The PDK used here is ASAP7 with modified .lib files: the timing, capacitance and power values were changed, while the .lef, .gds and wire RC files are unchanged. All results below are for the modified .lib, and differ from what the original PDK gives.

[src/rtl/conv1d_3rd_mac_engine.sv]
// conv1d_3rd_mac_engine: one filter row of a 3-tap conv1d, MACs In_Depth channels per position; CONV1D_3RD_RELU_EN adds ReLU.
// Latency 1 + Out_Width*(In_Depth+2) cycles Start->Done; no backpressure, consumer takes every Result_Valid.
module conv1d_3rd_mac_engine #(
  parameter int Bit_width = 16,
  parameter int Frac_bits = 8,
  parameter int In_Depth  = 16,
  parameter int Out_Width = 126,
  parameter int Acc_width = 2*Bit_width+4
) (
  input  logic                 CLK,
  input  logic                 RST_N,
  input  logic                 Start,
  input  logic [Bit_width-1:0] Bias,
  output logic                 Busy,
  output logic                 Read_Enable,
  output logic [3:0]           Read_Depth,
  output logic [7:0]           Read_Width,
  input  logic [Bit_width-1:0] data_in_0,
  input  logic [Bit_width-1:0] data_in_1,
  input  logic [Bit_width-1:0] data_in_2,
  output logic                 Weight_Read_Enable,
  output logic [3:0]           Weight_Addr,
  input  logic [Bit_width-1:0] weight_0,
  input  logic [Bit_width-1:0] weight_1,
  input  logic [Bit_width-1:0] weight_2,
  output logic                 Result_Valid,
  output logic [7:0]           Result_Width,
  output logic [Bit_width-1:0] Result_Data,
  output logic                 Done
);

  localparam int Prod_width = 2*Bit_width;
  localparam logic [3:0] last_depth = 4'(In_Depth-1);
  localparam logic [7:0] last_pos   = 8'(Out_Width-1);
  localparam logic signed [Acc_width-1:0] acc_max = {1'b0, {(Acc_width-1){1'b1}}};
  localparam logic signed [Acc_width-1:0] acc_min = ~acc_max;
  localparam logic signed [Acc_width-1:0] res_max = {{(Acc_width-Bit_width+1){1'b0}}, {(Bit_width-1){1'b1}}};
  localparam logic signed [Acc_width-1:0] res_min = ~res_max;

  typedef enum logic [2:0] {IDLE, READ, DRAIN, EMIT, FINISH} state_t;

  state_t                       state, state_nxt;
  logic [3:0]                   depth_cnt;
  logic [7:0]                   pos_cnt;
  logic [Bit_width-1:0]         bias_q;
  logic                         acc_en;
  logic signed [Acc_width-1:0]  acc, acc_sum, acc_shift, mac;
  logic signed [Acc_width:0]    acc_wide;
  logic signed [Prod_width-1:0] prod_0, prod_1, prod_2;
  logic [Bit_width-1:0]         res_nxt, res_dat;
  logic [7:0]                   res_pos;

  function automatic logic signed [Acc_width-1:0] sext_prod(input logic signed [Prod_width-1:0] p);
    return {{(Acc_width-Prod_width){p[Prod_width-1]}}, p};
  endfunction

  function automatic logic signed [Acc_width-1:0] bias_acc(input logic [Bit_width-1:0] b);
    logic signed [Acc_width-1:0] t;
    t = {{(Acc_width-Bit_width){b[Bit_width-1]}}, b};
    return t <<< Frac_bits;
  endfunction

  assign prod_0   = $signed(data_in_0) * $signed(weight_0);
  assign prod_1   = $signed(data_in_1) * $signed(weight_1);
  assign prod_2   = $signed(data_in_2) * $signed(weight_2);
  assign mac      = sext_prod(prod_0) + sext_prod(prod_1) + sext_prod(prod_2);
  assign acc_wide = {acc[Acc_width-1], acc} + {mac[Acc_width-1], mac};

  // Accumulator clamps instead of wrapping so extreme rows still saturate the right way.
  always_comb begin
    acc_sum = acc_wide[Acc_width-1:0];
    if (acc_wide[Acc_width] != acc_wide[Acc_width-1])
      acc_sum = acc_wide[Acc_width] ? acc_min : acc_max;
  end

  assign acc_shift = acc_sum >>> Frac_bits;

  always_comb begin
    res_nxt = acc_shift[Bit_width-1:0];
    if (acc_shift > res_max)
      res_nxt = res_max[Bit_width-1:0];
    else if (acc_shift < res_min)
      res_nxt = res_min[Bit_width-1:0];
`ifdef CONV1D_3RD_RELU_EN
    if (res_nxt[Bit_width-1])
      res_nxt = '0;
`endif
  end

  always_comb begin
    state_nxt          = state;
    Busy               = 1'b0;
    Read_Enable        = 1'b0;
    Read_Depth         = '0;
    Read_Width         = '0;
    Result_Valid       = 1'b0;
    Done               = 1'b0;
    case (state)
      IDLE:   if (Start) state_nxt = READ;
      READ: begin
        Busy        = 1'b1;
        Read_Enable = 1'b1;
        Read_Depth  = depth_cnt;
        Read_Width  = pos_cnt;
        if (depth_cnt == last_depth) state_nxt = DRAIN;
      end
      DRAIN: begin
        Busy      = 1'b1;
        state_nxt = EMIT;
      end
      EMIT: begin
        Busy         = 1'b1;
        Result_Valid = 1'b1;
        state_nxt    = (pos_cnt == last_pos) ? FINISH : READ;
      end
      FINISH: begin
        Done      = 1'b1;
        state_nxt = IDLE;
      end
      default: state_nxt = IDLE;
    endcase
    Weight_Read_Enable = Read_Enable;
    Weight_Addr        = Read_Depth;
  end

  assign Result_Width = res_pos;
  assign Result_Data  = res_dat;

  always_ff @(posedge CLK or negedge RST_N) begin
    if (!RST_N) begin
      state     <= IDLE;
      depth_cnt <= '0;
      pos_cnt   <= '0;
      bias_q    <= '0;
      acc_en    <= 1'b0;
      acc       <= '0;
      res_dat   <= '0;
      res_pos   <= '0;
    end else begin
      state  <= state_nxt;
      acc_en <= (state == READ);
      if (acc_en) acc <= acc_sum;
      case (state)
        IDLE: if (Start) begin
          bias_q    <= Bias;
          pos_cnt   <= '0;
          depth_cnt <= '0;
          acc       <= bias_acc(Bias);
        end
        READ: depth_cnt <= (depth_cnt == last_depth) ? 4'd0 : depth_cnt + 4'd1;
        // Taps from the last read land this cycle, so capture the result from acc_sum.
        DRAIN: begin
          res_dat <= res_nxt;
          res_pos <= pos_cnt;
        end
        EMIT: if (pos_cnt != last_pos) begin
          pos_cnt <= pos_cnt + 8'd1;
          acc     <= bias_acc(bias_q);
        end
        default: ;
      endcase
    end
  end

endmodule

[config.mk]
export PLATFORM = asap7
export DESIGN_NAME = conv1d_3rd_mac_engine
export DESIGN_NICKNAME = d
export VERILOG_FILES = /design/src/rtl/conv1d_3rd_mac_engine.sv
export SDC_FILE = /design/constraint.sdc
export NUM_CORES = 2
export LEC_CHECK = 0
export ABC_CLOCK_PERIOD_IN_PS = 1220
export BC_NLDM_LIB_FILES = /design/modified/asap7sc7p5t_AO_RVT_FF_nldm_211120.lib /design/modified/asap7sc7p5t_INVBUF_RVT_FF_nldm_220122.lib /design/modified/asap7sc7p5t_OA_RVT_FF_nldm_211120.lib /design/modified/asap7sc7p5t_SIMPLE_RVT_FF_nldm_211120.lib /design/modified/asap7sc7p5t_SEQ_RVT_FF_nldm_220123.lib
export BUFFER_PORTS_ARGS = -buffer_cell BUFx2_ASAP7_75t_R
export CORE_UTILIZATION = 59
export CORNER = BC
export CTS_BUF_LIST = BUFx8_ASAP7_75t_R
export CTS_CLUSTER_DIAMETER = 25
export DETAILED_ROUTE_END_ITERATION = 7
export PLACE_DENSITY = 0.79
export SKIP_CTS_REPAIR_TIMING = 1
export SYNTH_ARGS = -nofsm -noshare
export SYNTH_HDL_FRONTEND = slang
export SYNTH_SLANG_ARGS = --single-unit
[constraint.sdc]
# times in ps, capacitances in fF
create_clock -name CLK -period 1220 [get_ports CLK]
set_input_delay 61 -clock CLK [delete_from_list [all_inputs] [get_ports CLK]]
set_output_delay 61 -clock CLK [all_outputs]
set_load 3 [all_outputs]
[asap7_excerpts/config.mk]
# Some lines of asap7/config.mk
# A value set with ?= is a default, which the design's own settings replace.
export DONT_USE_CELLS          = *x1p*_ASAP7* *xp*_ASAP7*
export DONT_USE_CELLS          += SDF* ICG*
export IO_PLACER_H             ?= M4
export IO_PLACER_V             ?= M5
export MIN_ROUTING_LAYER       ?= M2
export MIN_CLK_ROUTING_LAYER   ?= M4
export MAX_ROUTING_LAYER       ?= M7
[asap7_excerpts/tech.lef]
# Some lines of asap7/lef/asap7_tech_1x_201209.lef
LAYER M1
  TYPE ROUTING ;
  DIRECTION VERTICAL ;
  PITCH 0.036 ;
  WIDTH 0.018 ;
END M1
LAYER M2
  TYPE ROUTING ;
  DIRECTION HORIZONTAL ;
  WIDTH 0.018 ;
  PITCH 0.045 0.036 ;
END M2
LAYER M3
  TYPE ROUTING ;
  DIRECTION VERTICAL ;
  PITCH 0.036 ;
  WIDTH 0.018 ;
END M3
LAYER M4
  TYPE ROUTING ;
  DIRECTION HORIZONTAL ;
  PITCH 0.048 ;
  WIDTH 0.024 ;
END M4
LAYER M5
  TYPE ROUTING ;
  DIRECTION VERTICAL ;
  PITCH 0.048 ;
  WIDTH 0.024 ;
END M5
LAYER M6
  TYPE ROUTING ;
  DIRECTION HORIZONTAL ;
  PITCH 0.064 ;
  WIDTH 0.032 ;
END M6
LAYER M7
  TYPE ROUTING ;
  DIRECTION VERTICAL ;
  PITCH 0.064 ;
  WIDTH 0.032 ;
  TYPE ROUTING ;
  DIRECTION VERTICAL ;
END M7
# Some lines of asap7/lef/asap7sc7p5t_28_R_1x_220121a.lef
SITE asap7sc7p5t
  CLASS CORE ;
  SIZE 0.054 BY 0.270 ;
END asap7sc7p5t
[asap7_excerpts/setRC.tcl]
# Some lines of asap7/setRC.tcl
# kohm/um and fF/um, for estimates until the routed wires are extracted.
set_layer_rc -layer M2 -resistance 4.62311E-02 -capacitance 1.84542E-01
set_layer_rc -layer M3 -resistance 3.63251E-02 -capacitance 1.53955E-01
set_layer_rc -layer M4 -resistance 2.03083E-02 -capacitance 1.89434E-01
set_layer_rc -layer M5 -resistance 1.93005E-02 -capacitance 1.71593E-01
set_layer_rc -layer M6 -resistance 1.18619E-02 -capacitance 1.76146E-01
set_layer_rc -layer M7 -resistance 1.25311E-02 -capacitance 1.47030E-01
set_wire_rc -signal -resistance 3.23151E-02 -capacitance 1.73323E-01
set_wire_rc -clock -resistance 5.13971E-02 -capacitance 1.44549E-01
[asap7_excerpts/modified/cells.lib]
/* modified .lib (not the original values) */
/* Excerpt of the modified library that the flow read. Cells: for some kinds of gate, the type with
   the most instances after synthesis. It also covers part of the worst setup path after layout.
   Some of that path's arcs have their delay table, with only the index points near the path's slews
   and loads. Of an arc's conditions, only those that set its delay on the path are kept. Further
   tables are examples, with their first few index points only. All files have the units and
   conditions of the first. Other cells, attributes and tables are omitted. */
/* /design/modified/asap7sc7p5t_AO_RVT_FF_nldm_211120.lib (modified) */
library (asap7sc7p5t_AO_RVT_FF_nldm_211120) {
  delay_model : table_lookup;
  capacitive_load_unit (1,ff);
  leakage_power_unit : "1pW";
  time_unit : "1ps";
  voltage_unit : "1V";
  nom_voltage : 0.77;
  lu_table_template (delay_template_7x7_x1) {
    variable_1 : input_net_transition;
    variable_2 : total_output_net_capacitance;
  }
  cell (AO21x1_ASAP7_75t_R) {
    area : 0.08748;
    leakage_power () {
      value : 102.519;
    }
    pin (Y) {
      direction : output;
      function : "(A1 * A2) + (B)";
    }
    pin (A1) {
      direction : input;
      capacitance : 0.663409;
    }
    pin (A2) {
      direction : input;
      capacitance : 0.678565;
    }
    pin (B) {
      direction : input;
      capacitance : 0.678875;
    }
  }
  cell (AO21x2_ASAP7_75t_R) {
    area : 0.10206;
    pin (Y) {
      direction : output;
      function : "(A1 * A2) + (B)";
      timing () {
        related_pin : "A1";
        timing_sense : positive_unate;
        timing_type : combinational;
        cell_rise (delay_template_7x7_x1) {
          index_1 ("10, 20, 40");
          index_2 ("11.52, 23.04, 46.08");
          values ( \
            "31.6524, 47.4444, 78.7882", \
            "33.4317, 49.219, 80.5529", \
            "36.2631, 52.0804, 83.4361" \
          );
        }
      }
    }
    pin (A1) {
      direction : input;
      capacitance : 0.663009;
    }
    pin (A2) {
      direction : input;
      capacitance : 0.680047;
    }
    pin (B) {
      direction : input;
      capacitance : 0.680318;
    }
  }
}
/* /design/modified/asap7sc7p5t_INVBUF_RVT_FF_nldm_220122.lib (modified) */
library (asap7sc7p5t_INVBUF_RVT_FF_nldm_211120) {
  lu_table_template (delay_template_7x7_x1) {
    variable_1 : input_net_transition;
    variable_2 : total_output_net_capacitance;
  }
  power_lut_template (power_template_7x7_x1) {
    variable_1 : input_transition_time;
    variable_2 : total_output_net_capacitance;
  }
  cell (BUFx2_ASAP7_75t_R) {
    area : 0.0729;
    leakage_power () {
      value : 144.384;
    }
    pin (Y) {
      direction : output;
      function : "A";
      timing () {
        related_pin : "A";
        timing_sense : positive_unate;
        timing_type : combinational;
        cell_fall (delay_template_7x7_x1) {
          index_1 ("5, 10");
          index_2 ("5.76, 11.52");
          values ( \
            "15.3426, 20.8268", \
            "16.6147, 22.0972" \
          );
        }
      }
    }
    pin (A) {
      direction : input;
      capacitance : 0.721303;
    }
  }
  cell (INVx1_ASAP7_75t_R) {
    area : 0.04374;
    leakage_power () {
      value : 77.9527;
    }
    pin (Y) {
      direction : output;
      function : "!A";
      timing () {
        related_pin : "A";
        timing_sense : negative_unate;
        timing_type : combinational;
        cell_rise (delay_template_7x7_x1) {
          index_1 ("20, 40");
          index_2 ("0.72, 1.44, 2.88, 5.76");
          values ( \
            "9.55497, 12.7101, 17.6817, 26.0457", \
            "12.7409, 16.9248, 23.5848, 33.6695" \
          );
        }
      }
      internal_power () {
        related_pin : "A";
        rise_power (power_template_7x7_x1) {
          index_1 ("5, 10");
          index_2 ("0.72, 1.44");
          values ( \
            "0.159236, 0.163999", \
            "0.153317, 0.156183" \
          );
        }
      }
    }
    pin (A) {
      direction : input;
      capacitance : 0.895668;
    }
  }
}
/* /design/modified/asap7sc7p5t_OA_RVT_FF_nldm_211120.lib (modified) */
library (asap7sc7p5t_OA_RVT_FF_nldm_211120) {
  lu_table_template (delay_template_7x7_x1) {
    variable_1 : input_net_transition;
    variable_2 : total_output_net_capacitance;
  }
  cell (OA21x2_ASAP7_75t_R) {
    area : 0.10206;
    leakage_power () {
      value : 190.613;
    }
    pin (Y) {
      direction : output;
      function : "(A1 * B) + (A2 * B)";
    }
    pin (A1) {
      direction : input;
      capacitance : 0.717294;
    }
    pin (A2) {
      direction : input;
      capacitance : 0.752248;
    }
    pin (B) {
      direction : input;
      capacitance : 0.738132;
    }
  }
  cell (OA22x2_ASAP7_75t_R) {
    area : 0.1458;
    pin (Y) {
      direction : output;
      function : "(A1 * B1) + (A1 * B2) + (A2 * B1) + (A2 * B2)";
      timing () {
        related_pin : "A1";
        timing_sense : positive_unate;
        timing_type : combinational;
        when : "(!A2 * B1 * !B2)";
        cell_rise (delay_template_7x7_x1) {
          index_1 ("20, 40, 80, 160");
          index_2 ("1.44, 2.88");
          values ( \
            "15.2335, 17.0531", \
            "18.3974, 20.2615", \
            "22.5791, 24.4922", \
            "28.0354, 30.0894" \
          );
        }
      }
    }
    pin (A1) {
      direction : input;
      capacitance : 0.708544;
    }
    pin (A2) {
      direction : input;
      capacitance : 0.753526;
    }
    pin (B1) {
      direction : input;
      capacitance : 0.653315;
    }
    pin (B2) {
      direction : input;
      capacitance : 0.717119;
    }
  }
}
/* /design/modified/asap7sc7p5t_SIMPLE_RVT_FF_nldm_211120.lib (modified) */
library (asap7sc7p5t_SIMPLE_RVT_FF_nldm_250407) {
  lu_table_template (delay_template_7x7) {
    variable_1 : input_net_transition;
    variable_2 : total_output_net_capacitance;
  }
  power_lut_template (power_template_7x7) {
    variable_1 : input_transition_time;
    variable_2 : total_output_net_capacitance;
  }
  cell (AND2x2_ASAP7_75t_R) {
    area : 0.08748;
    cell_leakage_power : 108.754;
    leakage_power () {
      value : 108.754;
    }
    pin (Y) {
      direction : output;
      function : "(A * B)";
      timing () {
        related_pin : "A";
        timing_sense : positive_unate;
        timing_type : combinational;
        cell_fall (delay_template_7x7) {
          index_1 ("20, 40");
          index_2 ("1.44, 2.88");
          values ( \
            "24.7696, 27.5914", \
            "31.352, 34.2983" \
          );
        }
      }
      internal_power () {
        related_pin : "B";
        rise_power (power_template_7x7) {
          index_1 ("5, 10");
          index_2 ("1.44, 2.88, 5.76");
          values ( \
            "0.721843, 0.745947, 0.769149", \
            "0.710927, 0.731997, 0.757546" \
          );
        }
      }
    }
    pin (A) {
      direction : input;
      capacitance : 0.548561;
    }
    pin (B) {
      direction : input;
      capacitance : 0.559701;
    }
  }
  cell (FAx1_ASAP7_75t_R) {
    area : 0.20412;
    cell_leakage_power : 337.398;
    leakage_power () {
      value : 337.398;
    }
    pin (CON) {
      direction : output;
      function : "(!A * !B) + (!A * !CI) + (!B * !CI)";
      timing () {
        related_pin : "A";
        timing_sense : negative_unate;
        timing_type : combinational;
        when : "(B * !CI)";
        cell_rise (delay_template_7x7) {
          index_1 ("5, 10, 20");
          index_2 ("1.44, 2.88, 5.76");
          values ( \
            "23.1738, 32.8935, 52.2149", \
            "24.9509, 34.6995, 54.0539", \
            "28.1713, 37.9444, 57.3459" \
          );
        }
      }
      internal_power () {
        related_pin : "CI";
        rise_power (power_template_7x7) {
          index_1 ("5, 10");
          index_2 ("0.72, 1.44, 2.88");
          values ( \
            "0.467951, 0.471174, 0.473547", \
            "0.461064, 0.466118, 0.470483" \
          );
        }
      }
    }
    pin (SN) {
      direction : output;
      function : "(A * B * !CI) + (A * !B * CI) + (!A * B * CI) + (!A * !B * !CI)";
    }
    pin (A) {
      direction : input;
      capacitance : 2.39064;
    }
    pin (B) {
      direction : input;
      capacitance : 2.62312;
    }
    pin (CI) {
      direction : input;
      capacitance : 1.93201;
    }
  }
  cell (NAND2x1_ASAP7_75t_R) {
    area : 0.08748;
    cell_leakage_power : 119.757;
    leakage_power () {
      value : 119.757;
    }
    pin (Y) {
      direction : output;
      function : "(!A) + (!B)";
      timing () {
        related_pin : "A";
        timing_sense : negative_unate;
        timing_type : combinational;
        cell_rise (delay_template_7x7) {
          index_1 ("5, 10");
          index_2 ("0.72, 1.44, 2.88");
          values ( \
            "9.07328, 11.4159, 15.9697", \
            "10.991, 13.3476, 17.9324" \
          );
        }
      }
    }
    pin (A) {
      direction : input;
      capacitance : 1.17609;
    }
    pin (B) {
      direction : input;
      capacitance : 1.1778;
    }
  }
  cell (NOR2x1_ASAP7_75t_R) {
    area : 0.08748;
    cell_leakage_power : 91.2871;
    leakage_power () {
      value : 91.2871;
    }
    pin (Y) {
      direction : output;
      function : "(!A * !B)";
      timing () {
        related_pin : "A";
        timing_sense : negative_unate;
        timing_type : combinational;
        cell_rise (delay_template_7x7) {
          index_1 ("5, 10, 20");
          index_2 ("0.72, 1.44");
          values ( \
            "5.69748, 7.28375", \
            "6.72087, 8.35777", \
            "8.03932, 9.99096" \
          );
        }
      }
    }
    pin (A) {
      direction : input;
      capacitance : 1.18749;
    }
    pin (B) {
      direction : input;
      capacitance : 1.20357;
    }
  }
  cell (OR2x2_ASAP7_75t_R) {
    area : 0.08748;
    cell_leakage_power : 148.451;
    leakage_power () {
      value : 148.451;
    }
    pin (Y) {
      direction : output;
      function : "(A) + (B)";
      timing () {
        related_pin : "A";
        timing_sense : positive_unate;
        timing_type : combinational;
        cell_rise (delay_template_7x7) {
          index_1 ("5, 10");
          index_2 ("1.44, 2.88, 5.76");
          values ( \
            "13.2838, 15.4743, 19.3357", \
            "14.7353, 16.92, 20.7887" \
          );
        }
      }
    }
    pin (A) {
      direction : input;
      capacitance : 0.585601;
    }
    pin (B) {
      direction : input;
      capacitance : 0.583483;
    }
  }
  cell (TIEHIx1_ASAP7_75t_R) {
    area : 0.04374;
    cell_leakage_power : 1.97185;
    leakage_power () {
      value : 1.97185;
    }
    pin (H) {
      direction : output;
      function : "1";
    }
  }
  cell (XNOR2x2_ASAP7_75t_R) {
    area : 0.16038;
    cell_leakage_power : 347.321;
    leakage_power () {
      value : 347.321;
    }
    pin (Y) {
      direction : output;
      function : "(A * B) + (!A * !B)";
      timing () {
        related_pin : "A";
        timing_sense : positive_unate;
        timing_type : combinational;
        when : "B";
        cell_fall (delay_template_7x7) {
          index_1 ("80, 160");
          index_2 ("1.44, 2.88, 5.76");
          values ( \
            "43.4444, 47.1863, 53.1841", \
            "55.0962, 59.1188, 65.4859" \
          );
        }
      }
    }
    pin (A) {
      direction : input;
      capacitance : 1.23375;
    }
    pin (B) {
      direction : input;
      capacitance : 1.15635;
    }
  }
}
/* /design/modified/asap7sc7p5t_SEQ_RVT_FF_nldm_220123.lib (modified) */
library (asap7sc7p5t_SEQ_RVT_FF_nldm_220123) {
  lu_table_template (delay_template_7x7) {
    variable_1 : input_net_transition;
    variable_2 : total_output_net_capacitance;
  }
  cell (DFFASRHQNx1_ASAP7_75t_R) {
    area : 0.37908;
    leakage_power () {
      value : 343.208;
    }
    pin (QN) {
      direction : output;
      function : "IQN";
      timing () {
        related_pin : "CLK";
        timing_sense : non_unate;
        timing_type : rising_edge;
        cell_rise (delay_template_7x7) {
          index_1 ("5, 10, 20");
          index_2 ("0.72, 1.44");
          values ( \
            "47.6576, 52.2138", \
            "49.6121, 54.1813", \
            "53.1052, 57.6749" \
          );
        }
      }
    }
    pin (CLK) {
      direction : input;
      capacitance : 0.664161;
    }
    pin (D) {
      direction : input;
      capacitance : 0.822926;
    }
    pin (RESETN) {
      direction : input;
      capacitance : 1.05984;
    }
    pin (SETN) {
      direction : input;
      capacitance : 1.53709;
    }
    ff (IQN,IQNN) {
      clear : "!SETN";
      clocked_on : "CLK";
      next_state : "!D";
      preset : "!RESETN";
    }
  }
}
(results with the modified .lib)
* Yosys cells after proc, flatten, opt, wreduce, memory -nomap -nowiden
Index checks and enable logic that the tools add are counted.
Storage, ports and cells: register bits after elaboration 92, bits of input ports 115, output and inout port bits 45, word-level logic and storage cells 61
Cells by class: add/subtract/negate cells 5, multiply operators 3, order comparisons 2, equality and inequality tests 11, mux-type cells 24, reduce and logical (&&, ||, !) cells 8
Operators by type and width (count):
- two-way mux 36 bit | 5
- multiplier 16 x 16 -> 32 bit | 3
- one-hot mux 36 bit (2 select lines) | 1
- adder 36 x 34 -> 37 bit | 1
- adder 33 x 32 -> 34 bit | 1
- adder 32 x 32 -> 33 bit | 1
- two-way mux 16 bit | 2
- > comparator 28 x 16 -> 1 bit, second input constant | 1
- less-than comparator 28 x 16 -> 1 bit, second input constant | 1
- two-way mux 8 bit | 3
- one-hot mux 8 bit (2 select lines) | 1
- two-way mux 4 bit | 3
- one-hot mux 3 bit (4 select lines) | 1
- two-way mux 3 bit | 3
- adder 8 x 1 -> 8 bit, second input constant | 1
- == test 8 x 7 -> 1 bit, second input constant | 1
- != test 8 x 7 -> 1 bit, second input constant | 1
- one-hot mux 4 bit (2 select lines) | 1
- == test 3 x 2 -> 1 bit, second input constant | 2
- != test 2 bit, second input constant | 3
- AND reduction 2 bit | 3
- adder 4 x 1 -> 4 bit, second input constant | 1
- == test 4 bit, second input constant | 1
- two-way mux 1 bit | 4
- other kinds (7) | 8

* Depth between registers and ports, before layout
word-level depth 9, gate-level depth with buffers 36, mapped depth without buffers 32

* Worst setup path after synthesis
No wires, ideal clock.
path type input -> register, start input data_in_1[15], end register res_dat[10], in the netlist Result_Data[10], setup time 18.7 ps, data arrival time 1220.1 ps, data required time 1201.3 ps, setup slack -18.9 ps, stages on the path 31, path buffers 2, cells stage by stage BUFx2 -> NAND2x1 -> FAx1 -> INVx1 -> FAx1 -> FAx1 -> INVx1 -> FAx1 -> INVx1 -> FAx1 -> INVx1 -> FAx1 -> INVx1 -> FAx1 -> INVx1 -> FAx1 -> INVx1 -> FAx1 -> XOR2x2 -> AND2x2 -> AND3x1 -> NAND3x1 -> AO21x1 -> AND3x1 -> OA211x2 -> XNOR2x2 -> AND5x1 -> AND5x1 -> AO21x2 -> BUFx3 -> OA22x2
Between the ends: longest elaborated chain between the ends 9, elaborated cells on any way between the ends 11, those cells by class add/sub: 3; mul: 1; order compare: 2; eq/ne: 1; mux: 4
Ends and longest elaborated chain:
- from (decl) | line 19 | input logic [Bit_width-1:0] data_in_1,
- multiplier 16 x 16 -> 32 bit * | line 64 | assign prod_1 = $signed(data_in_1) * $signed(weight_1);
- adder 32 x 32 -> 33 bit * | line 66 | assign mac = sext_prod(prod_0) + sext_prod(prod_1) + sext_prod(prod_2);
- adder 33 x 32 -> 34 bit * | line 66
- adder 36 x 34 -> 37 bit * | line 67 | assign acc_wide = {acc[Acc_width-1], acc} + {mac[Acc_width-1], mac};
- two-way mux 36 bit / != test 1 bit (equally long branches) | line 73, 72
- two-way mux 36 bit * | line 72 | if (acc_wide[Acc_width] != acc_wide[Acc_width-1])
- less-than comparator 28 x 16 -> 1 bit | line 82 | else if (acc_shift < res_min)
- two-way mux 16 bit | line 82
- two-way mux 16 bit * | line 80 | if (acc_shift > res_max)
- to (signal assigned) | line 153 | res_dat <= res_nxt;
- to (decl) | line 50 | logic [Bit_width-1:0] res_nxt, res_dat;
Every way passes the cells marked *; elsewhere a longest branch is shown, timed or not. A chain may end at the register's enable or synchronous reset.

* Worst setup path after layout
start input weight_0[0], end register res_dat[3], in the netlist Result_Data[3]
Between the ends: longest elaborated chain between the ends 9, elaborated cells on any way between the ends 11, those cells by class add/sub: 3; mul: 1; order compare: 2; eq/ne: 1; mux: 4
Ends and longest elaborated chain:
- from (decl) | line 23 | input logic [Bit_width-1:0] weight_0,
- multiplier 16 x 16 -> 32 bit * | line 63 | assign prod_0 = $signed(data_in_0) * $signed(weight_0);
- adder 32 x 32 -> 33 bit * | line 66
- adder 33 x 32 -> 34 bit * | line 66
- adder 36 x 34 -> 37 bit * | line 67
- two-way mux 36 bit / != test 1 bit (equally long branches) | line 73, 72
- two-way mux 36 bit * | line 72
- less-than comparator 28 x 16 -> 1 bit | line 82
- two-way mux 16 bit | line 82
- two-way mux 16 bit * | line 80
Marked as above.

* Cells and area after synthesis, for the excerpt's cell types
Instances and area:
- INVx1 | count 1517, area 66.354 µm²
- FAx1 | count 865, area 176.564 µm²
- AND2x2 | count 717, area 62.723 µm²
- XNOR2x2 | count 249, area 39.935 µm²
- BUFx2 | count 214, area 15.601 µm²
- NAND2x1 | count 184, area 16.096 µm²
- AO21x1 | count 158, area 13.822 µm²
- NOR2x1 | count 131, area 11.460 µm²
- DFFASRHQNx1 | count 92, area 34.875 µm²
- OA21x2 | count 66, area 6.736 µm²
- OR2x2 | count 61, area 5.336 µm²
- OA22x2 | count 20, area 2.916 µm²
- AO21x2 | count 2, area 0.204 µm²
- TIEHIx1 | count 1, area 0.044 µm²
- types not in the excerpt (34) | count 626, area 80.030 µm²
- all cells | count 4903, area 532.695 µm²

* Cell delays on the worst setup path of the routed design
Loads are pin plus wire capacitance. Wire resistance can move a delay away from a plain table lookup.
Start of the path: path type input -> register, arrival at the input port 61.0 ps
Arcs:
- BUFx2 | arc A->Y, transitions fall->fall, wire delay to the input 0.2 ps, input transition 0.7 ps, load 7.62 fF, cell delay 15.7 ps, output arrival 76.9 ps
- BUFx3 | arc A->Y, transitions fall->fall, wire delay to the input 1.1 ps, input transition 18.5 ps, load 17.45 fF, cell delay 19.7 ps, output arrival 97.6 ps
- AND2x2 | arc A->Y, transitions fall->fall, wire delay to the input 7.0 ps, input transition 35.5 ps, load 2.56 fF, cell delay 32.1 ps, output arrival 136.8 ps
- FAx1 | arc A->SN, transitions fall->fall, wire delay to the input 0.2 ps, input transition 13.5 ps, load 2.76 fF, cell delay 70.7 ps, output arrival 207.7 ps
- FAx1 | arc B->CON, transitions fall->rise, wire delay to the input 0.2 ps, input transition 75.2 ps, load 2.14 fF, cell delay 53.8 ps, output arrival 261.6 ps
- FAx1 | arc CON->SN, transitions rise->fall, wire delay to the input 0.0 ps, input transition 67.3 ps, load 1.01 fF, cell delay 23.5 ps, output arrival 285.1 ps
- INVx1 | arc A->Y, transitions fall->rise, wire delay to the input 0.1 ps, input transition 38.8 ps, load 2.52 fF, cell delay 21.5 ps, output arrival 306.7 ps
- FAx1 | arc A->CON, transitions rise->fall, wire delay to the input 0.2 ps, input transition 27.0 ps, load 3.03 fF, cell delay 32.6 ps, output arrival 339.5 ps
- FAx1 | arc CON->SN, transitions fall->rise, wire delay to the input 0.0 ps, input transition 65.1 ps, load 2.60 fF, cell delay 41.7 ps, output arrival 381.2 ps
- FAx1 | arc A->SN, transitions rise->fall, wire delay to the input 0.3 ps, input transition 80.4 ps, load 3.20 fF, cell delay 95.9 ps, output arrival 477.4 ps
- XNOR2x2 | arc A->Y, transitions fall->fall, wire delay to the input 0.6 ps, input transition 88.7 ps, load 2.50 fF, cell delay 47.4 ps, output arrival 525.5 ps
- FAx1 | arc A->CON, transitions fall->rise, wire delay to the input 0.2 ps, input transition 17.5 ps, load 2.95 fF, cell delay 37.4 ps, output arrival 563.0 ps
- [... 9 more ...]
- XOR2x2 | arc B->Y, transitions rise->rise, wire delay to the input 1.0 ps, input transition 11.9 ps, load 6.72 fF, cell delay 45.9 ps, output arrival 907.5 ps
- AND4x1 | arc A->Y, transitions rise->rise, wire delay to the input 1.1 ps, input transition 35.3 ps, load 1.27 fF, cell delay 34.8 ps, output arrival 943.4 ps
- AOI211x1 | arc A2->Y, transitions rise->fall, wire delay to the input 0.1 ps, input transition 17.7 ps, load 0.97 fF, cell delay 16.8 ps, output arrival 960.3 ps
- OA21x2 | arc B->Y, transitions fall->fall, wire delay to the input 0.1 ps, input transition 20.4 ps, load 4.81 fF, cell delay 15.4 ps, output arrival 975.9 ps
- AO21x1 | arc A2->Y, transitions fall->fall, wire delay to the input 0.8 ps, input transition 12.9 ps, load 3.44 fF, cell delay 23.2 ps, output arrival 999.9 ps
- AND3x1 | arc B->Y, transitions fall->fall, wire delay to the input 0.8 ps, input transition 21.9 ps, load 1.91 fF, cell delay 23.3 ps, output arrival 1024.0 ps
- OA211x2 | arc A2->Y, transitions fall->fall, wire delay to the input 0.1 ps, input transition 15.4 ps, load 2.15 fF, cell delay 19.1 ps, output arrival 1043.2 ps
- XNOR2x2 | arc B->Y, transitions fall->rise, wire delay to the input 0.2 ps, input transition 9.5 ps, load 2.19 fF, cell delay 30.7 ps, output arrival 1074.1 ps
- AND5x1 | arc B->Y, transitions rise->rise, wire delay to the input 0.2 ps, input transition 15.4 ps, load 0.69 fF, cell delay 35.7 ps, output arrival 1109.9 ps
- AND5x1 | arc E->Y, transitions rise->rise, wire delay to the input 0.1 ps, input transition 15.8 ps, load 1.37 fF, cell delay 40.4 ps, output arrival 1150.3 ps
- AO21x2 | arc A1->Y, transitions rise->rise, wire delay to the input 0.2 ps, input transition 19.6 ps, load 14.02 fF, cell delay 32.8 ps, output arrival 1183.4 ps
- OA22x2 | arc A1->Y, transitions rise->rise, wire delay to the input 7.7 ps, input transition 55.8 ps, load 0.90 fF, cell delay 19.3 ps, output arrival 1210.4 ps
At the end point: data arrival time 1210.4 ps, data required time 1237.0 ps, setup slack 26.5 ps

(results with the modified .lib)
==> metrics.md <==
| Metric | Value |
|---|---|
| Vias in the first global route | `34,800` |
| Yosys top cell by area | `FAx1` |
| First-pass GRT wire length | `18.0 mm` |
| Num CTS Buffers | `9` |
| Crit-path max FO | `21` |
| Clock-pin slew on the worst setup and hold paths | `13 ps` |
| Hold Violations, Final | `0` |
| Clock Latency Late Sink | `37 ps` |
| Asr flop ratio synth | `100%` |
| Buf+Inv Stages, Crit Path | `7` |
| Vias per inst | `6.87` |
| Max cap viols | `0` |
| Die area | `0.00103 sq mm` |
| Final ANT Viol Nets | `0` |
| Avg WL per Cell | `2.09 um` |
| Root Buffer | `BUFx8` |
| Cells after Synth | `4,903` |
| Fin crit period | `1193 ps` |
| Unique masters post-synth | `48` |
| Core Rows | `110` |
| Clock Tree Buf Depth | `2` |
| CP delay by family, top | `adder cells` |
| Achievable Freq | `838 MHz` |
| CP Class | `input pin to flop` |
| Initial core utilization | `59.8%` |
| Critical Path Max Stage Delay | `96 ps` |
| Final setup vio count | `0` |
| Avg Cell Area, Syn | `0.109 sq um` |
| Synth area leaders | `FAx1, INVx1, AND2x2` |
| Commonest non-fill, non-tap cell in the layout | `INVx1` |
| Crit path required time | `1237 ps` |
| CP Data Arrival Time | `1210 ps` |
| Post-synth top area share | `33.1%` |
| GRT Overall Usage | `13.3%` |
| Routed wire length | `11.1 mm` |
| Drt drc | `0` |
| Top_reg_cell synth | `DFFASRHQNx1` |
| Die Span Y | `32.0 um` |
| DR vias | `36,500` |
| Initial DRC count | `855` |
| Crit path top cell by count | `FAx1` |
| CTS tree | `done` |
| Htree depth | `3` |
| Period utilization | `97.8%` |
| Max stage delay cell, worst path | `FAx1` |
| Largest net degree at the start of global routing | `56` |
| Flop and latch count out of synthesis | `92` |
| Worst hold slack | `28.9 ps` |
| Outcome | `finished clean` |
| Worst Setup End Kind | `flop` |
| IO Count | `160` |
| Worst slew pin tran | `213 ps` |
| Synth-to-layout area growth | `3.28%` |
| Synth warnings | `1` |
| GPL Wtd Cong | `0.618` |
| Ant. Diodes | `0` |
| Synthesized cell area | `533 sq um` |
| DRT Pass-1 Iters | `4` |
| Max-slew violation count | `0` |
| CP Launch Type | `input pin` |
| GRT Residual Overflow | `0` |
| CORE AREA | `890 sq um` |
| Fill cells | `4,604` |
| Final HPWL DP | `10.0 mm` |
| Die X | `32.0 um` |
| Fraction of layout cells with a size suffix above 1 | `33.4%` |
| Final #Nets | `6,012` |
| CTS Sinks | `92` |
| Type of the worst min-delay path | `input pin to async pin` |
| Slew HR | `33.4%` |
| Worst clock skew | `3.76 ps` |
| Commonest cells after routing, fill and taps aside | `INVx1, FAx1, AND2x2` |
| PortBufs | `159` |
| Sequential-to-total area share from yosys stat | `6.55%` |
cell type report:
class | count | area [sq um] | area share, %
clock buffers | 9 | 1.57 | 0.286
clock inverters | 6 | 0.408 | 0.0742
inverters | 1518 | 66.4 | 12.1
multi-input cells | 3071 | 415 | 75.4
flip-flops and latches | 92 | 34.9 | 6.34
well taps | 276 | 8.05 | 1.46
tie cells | 92 | 4.02 | 0.731
repair buffers | 248 | 19.8 | 3.60
worst paths after layout:
path / start / end / slack (ps) / cells after the start
hold / removal: RST_N / depth_cnt[0]$_DFFE_PN0P_ / 29 / 1
setup reg to reg: acc[9]$_DFF_PN0_ / acc[12]$_DFF_PN0_ / 120 / 27
min in group CLK: Bias[4] / bias_q[4]$_DFFE_PN0P_ / 32 / 2
setup / recovery: weight_0[0] / Result_Data[3]$_DFFE_PN0P_ / 27 / 29
max in group asynchronous: RST_N / Result_Data[15]$_DFFE_PN0P_ / 1065 / 2
hold reg to reg: Result_Data[15]$_DFFE_PN0P_ / Result_Data[15]$_DFFE_PN0P_ / 52 / 1
synthesized netlist by cell type, drive strengths merged, types with 31 or more instances:
cell type	count
AND2	719
AND3	80
AND4	31
AO21	160
AOI21	36
BUF	221
DFFASRHQN	92
FA	865
INV	1518
MAJ	85
NAND2	184
NOR2	131
OA21	66
OA211	44
OAI21	47
OR2	61
OR3	40
XNOR2	250
XOR2	147
worst reg2reg max path, stage by stage, from the launching register on:
cell and delay, ps:
DFFASRHQNx1 73, FAx1 74, INVx1 22, FAx1 72, FAx1 77, INVx1 24
FAx1 44, INVx1 20, FAx1 64, INVx1 20, FAx1 51, INVx1 23
FAx1 49, INVx1 19, FAx1 84, BUFx3 20, XOR2x2 44, AND5x1 41
OA211x2 18, OAI21x1 9, AO21x1 24, AO21x1 19, NAND2x1 19, XOR2x2 66
BUFx3 34, MAJx2 42, OA211x2 13, AO221x2 16
per-stage QoR:
stage	area (sq um)	util, %	worst slack [ps]	cells	TNS [ps]
after floorplan	537	-	30.9	4994	0
after global placement	546	61.3	-29.3	5272	-842
after detailed placement	546	61.3	-46.0	5272	-1758
after CTS	548	61.6	-12.3	5287	-230
after global routing	550	61.8	-0.896	5312	-2.60
final	550	61.8	26.5	5312	0
cell families (layout without fill, tap and decap cells):
logic type                 count (synthesis)  after routing  share of synthesized area (%)
xor gates and xnor gates                 397            397                           12.0
adders and majority gates                950            950                           35.2
other                                      1             92                        0.00821
DFF                                       92             92                           6.55
and+or+nand+nor                         1289           1289                           21.6
AOI/OAI and AO/OA                        435            435                           9.07
buffers and inverters                   1739           1781                           15.5
state kept, by name, summed over array words and instances, names as in the netlist:
name / flops
Result_Data: 16
Result_Width: 8
acc: 36
acc_en: 1
bias_q: 16
depth_cnt: 4
pos_cnt: 8
state: 3
per-layer routing:
| layer | routed length, um | track usage, % |
|---|---|---|
| M2 | 3670 | 33.1 |
| M3 | 5610 | 27.5 |
| M4 | 1640 | 2.86 |
| M5 | 200 | 1.55 |
| M6 | 0 | 0 |
| M7 | 0 | 0 |
Power is not shown: default switching activity piles up to over one toggle a cycle in this logic, so the estimate is an artifact.
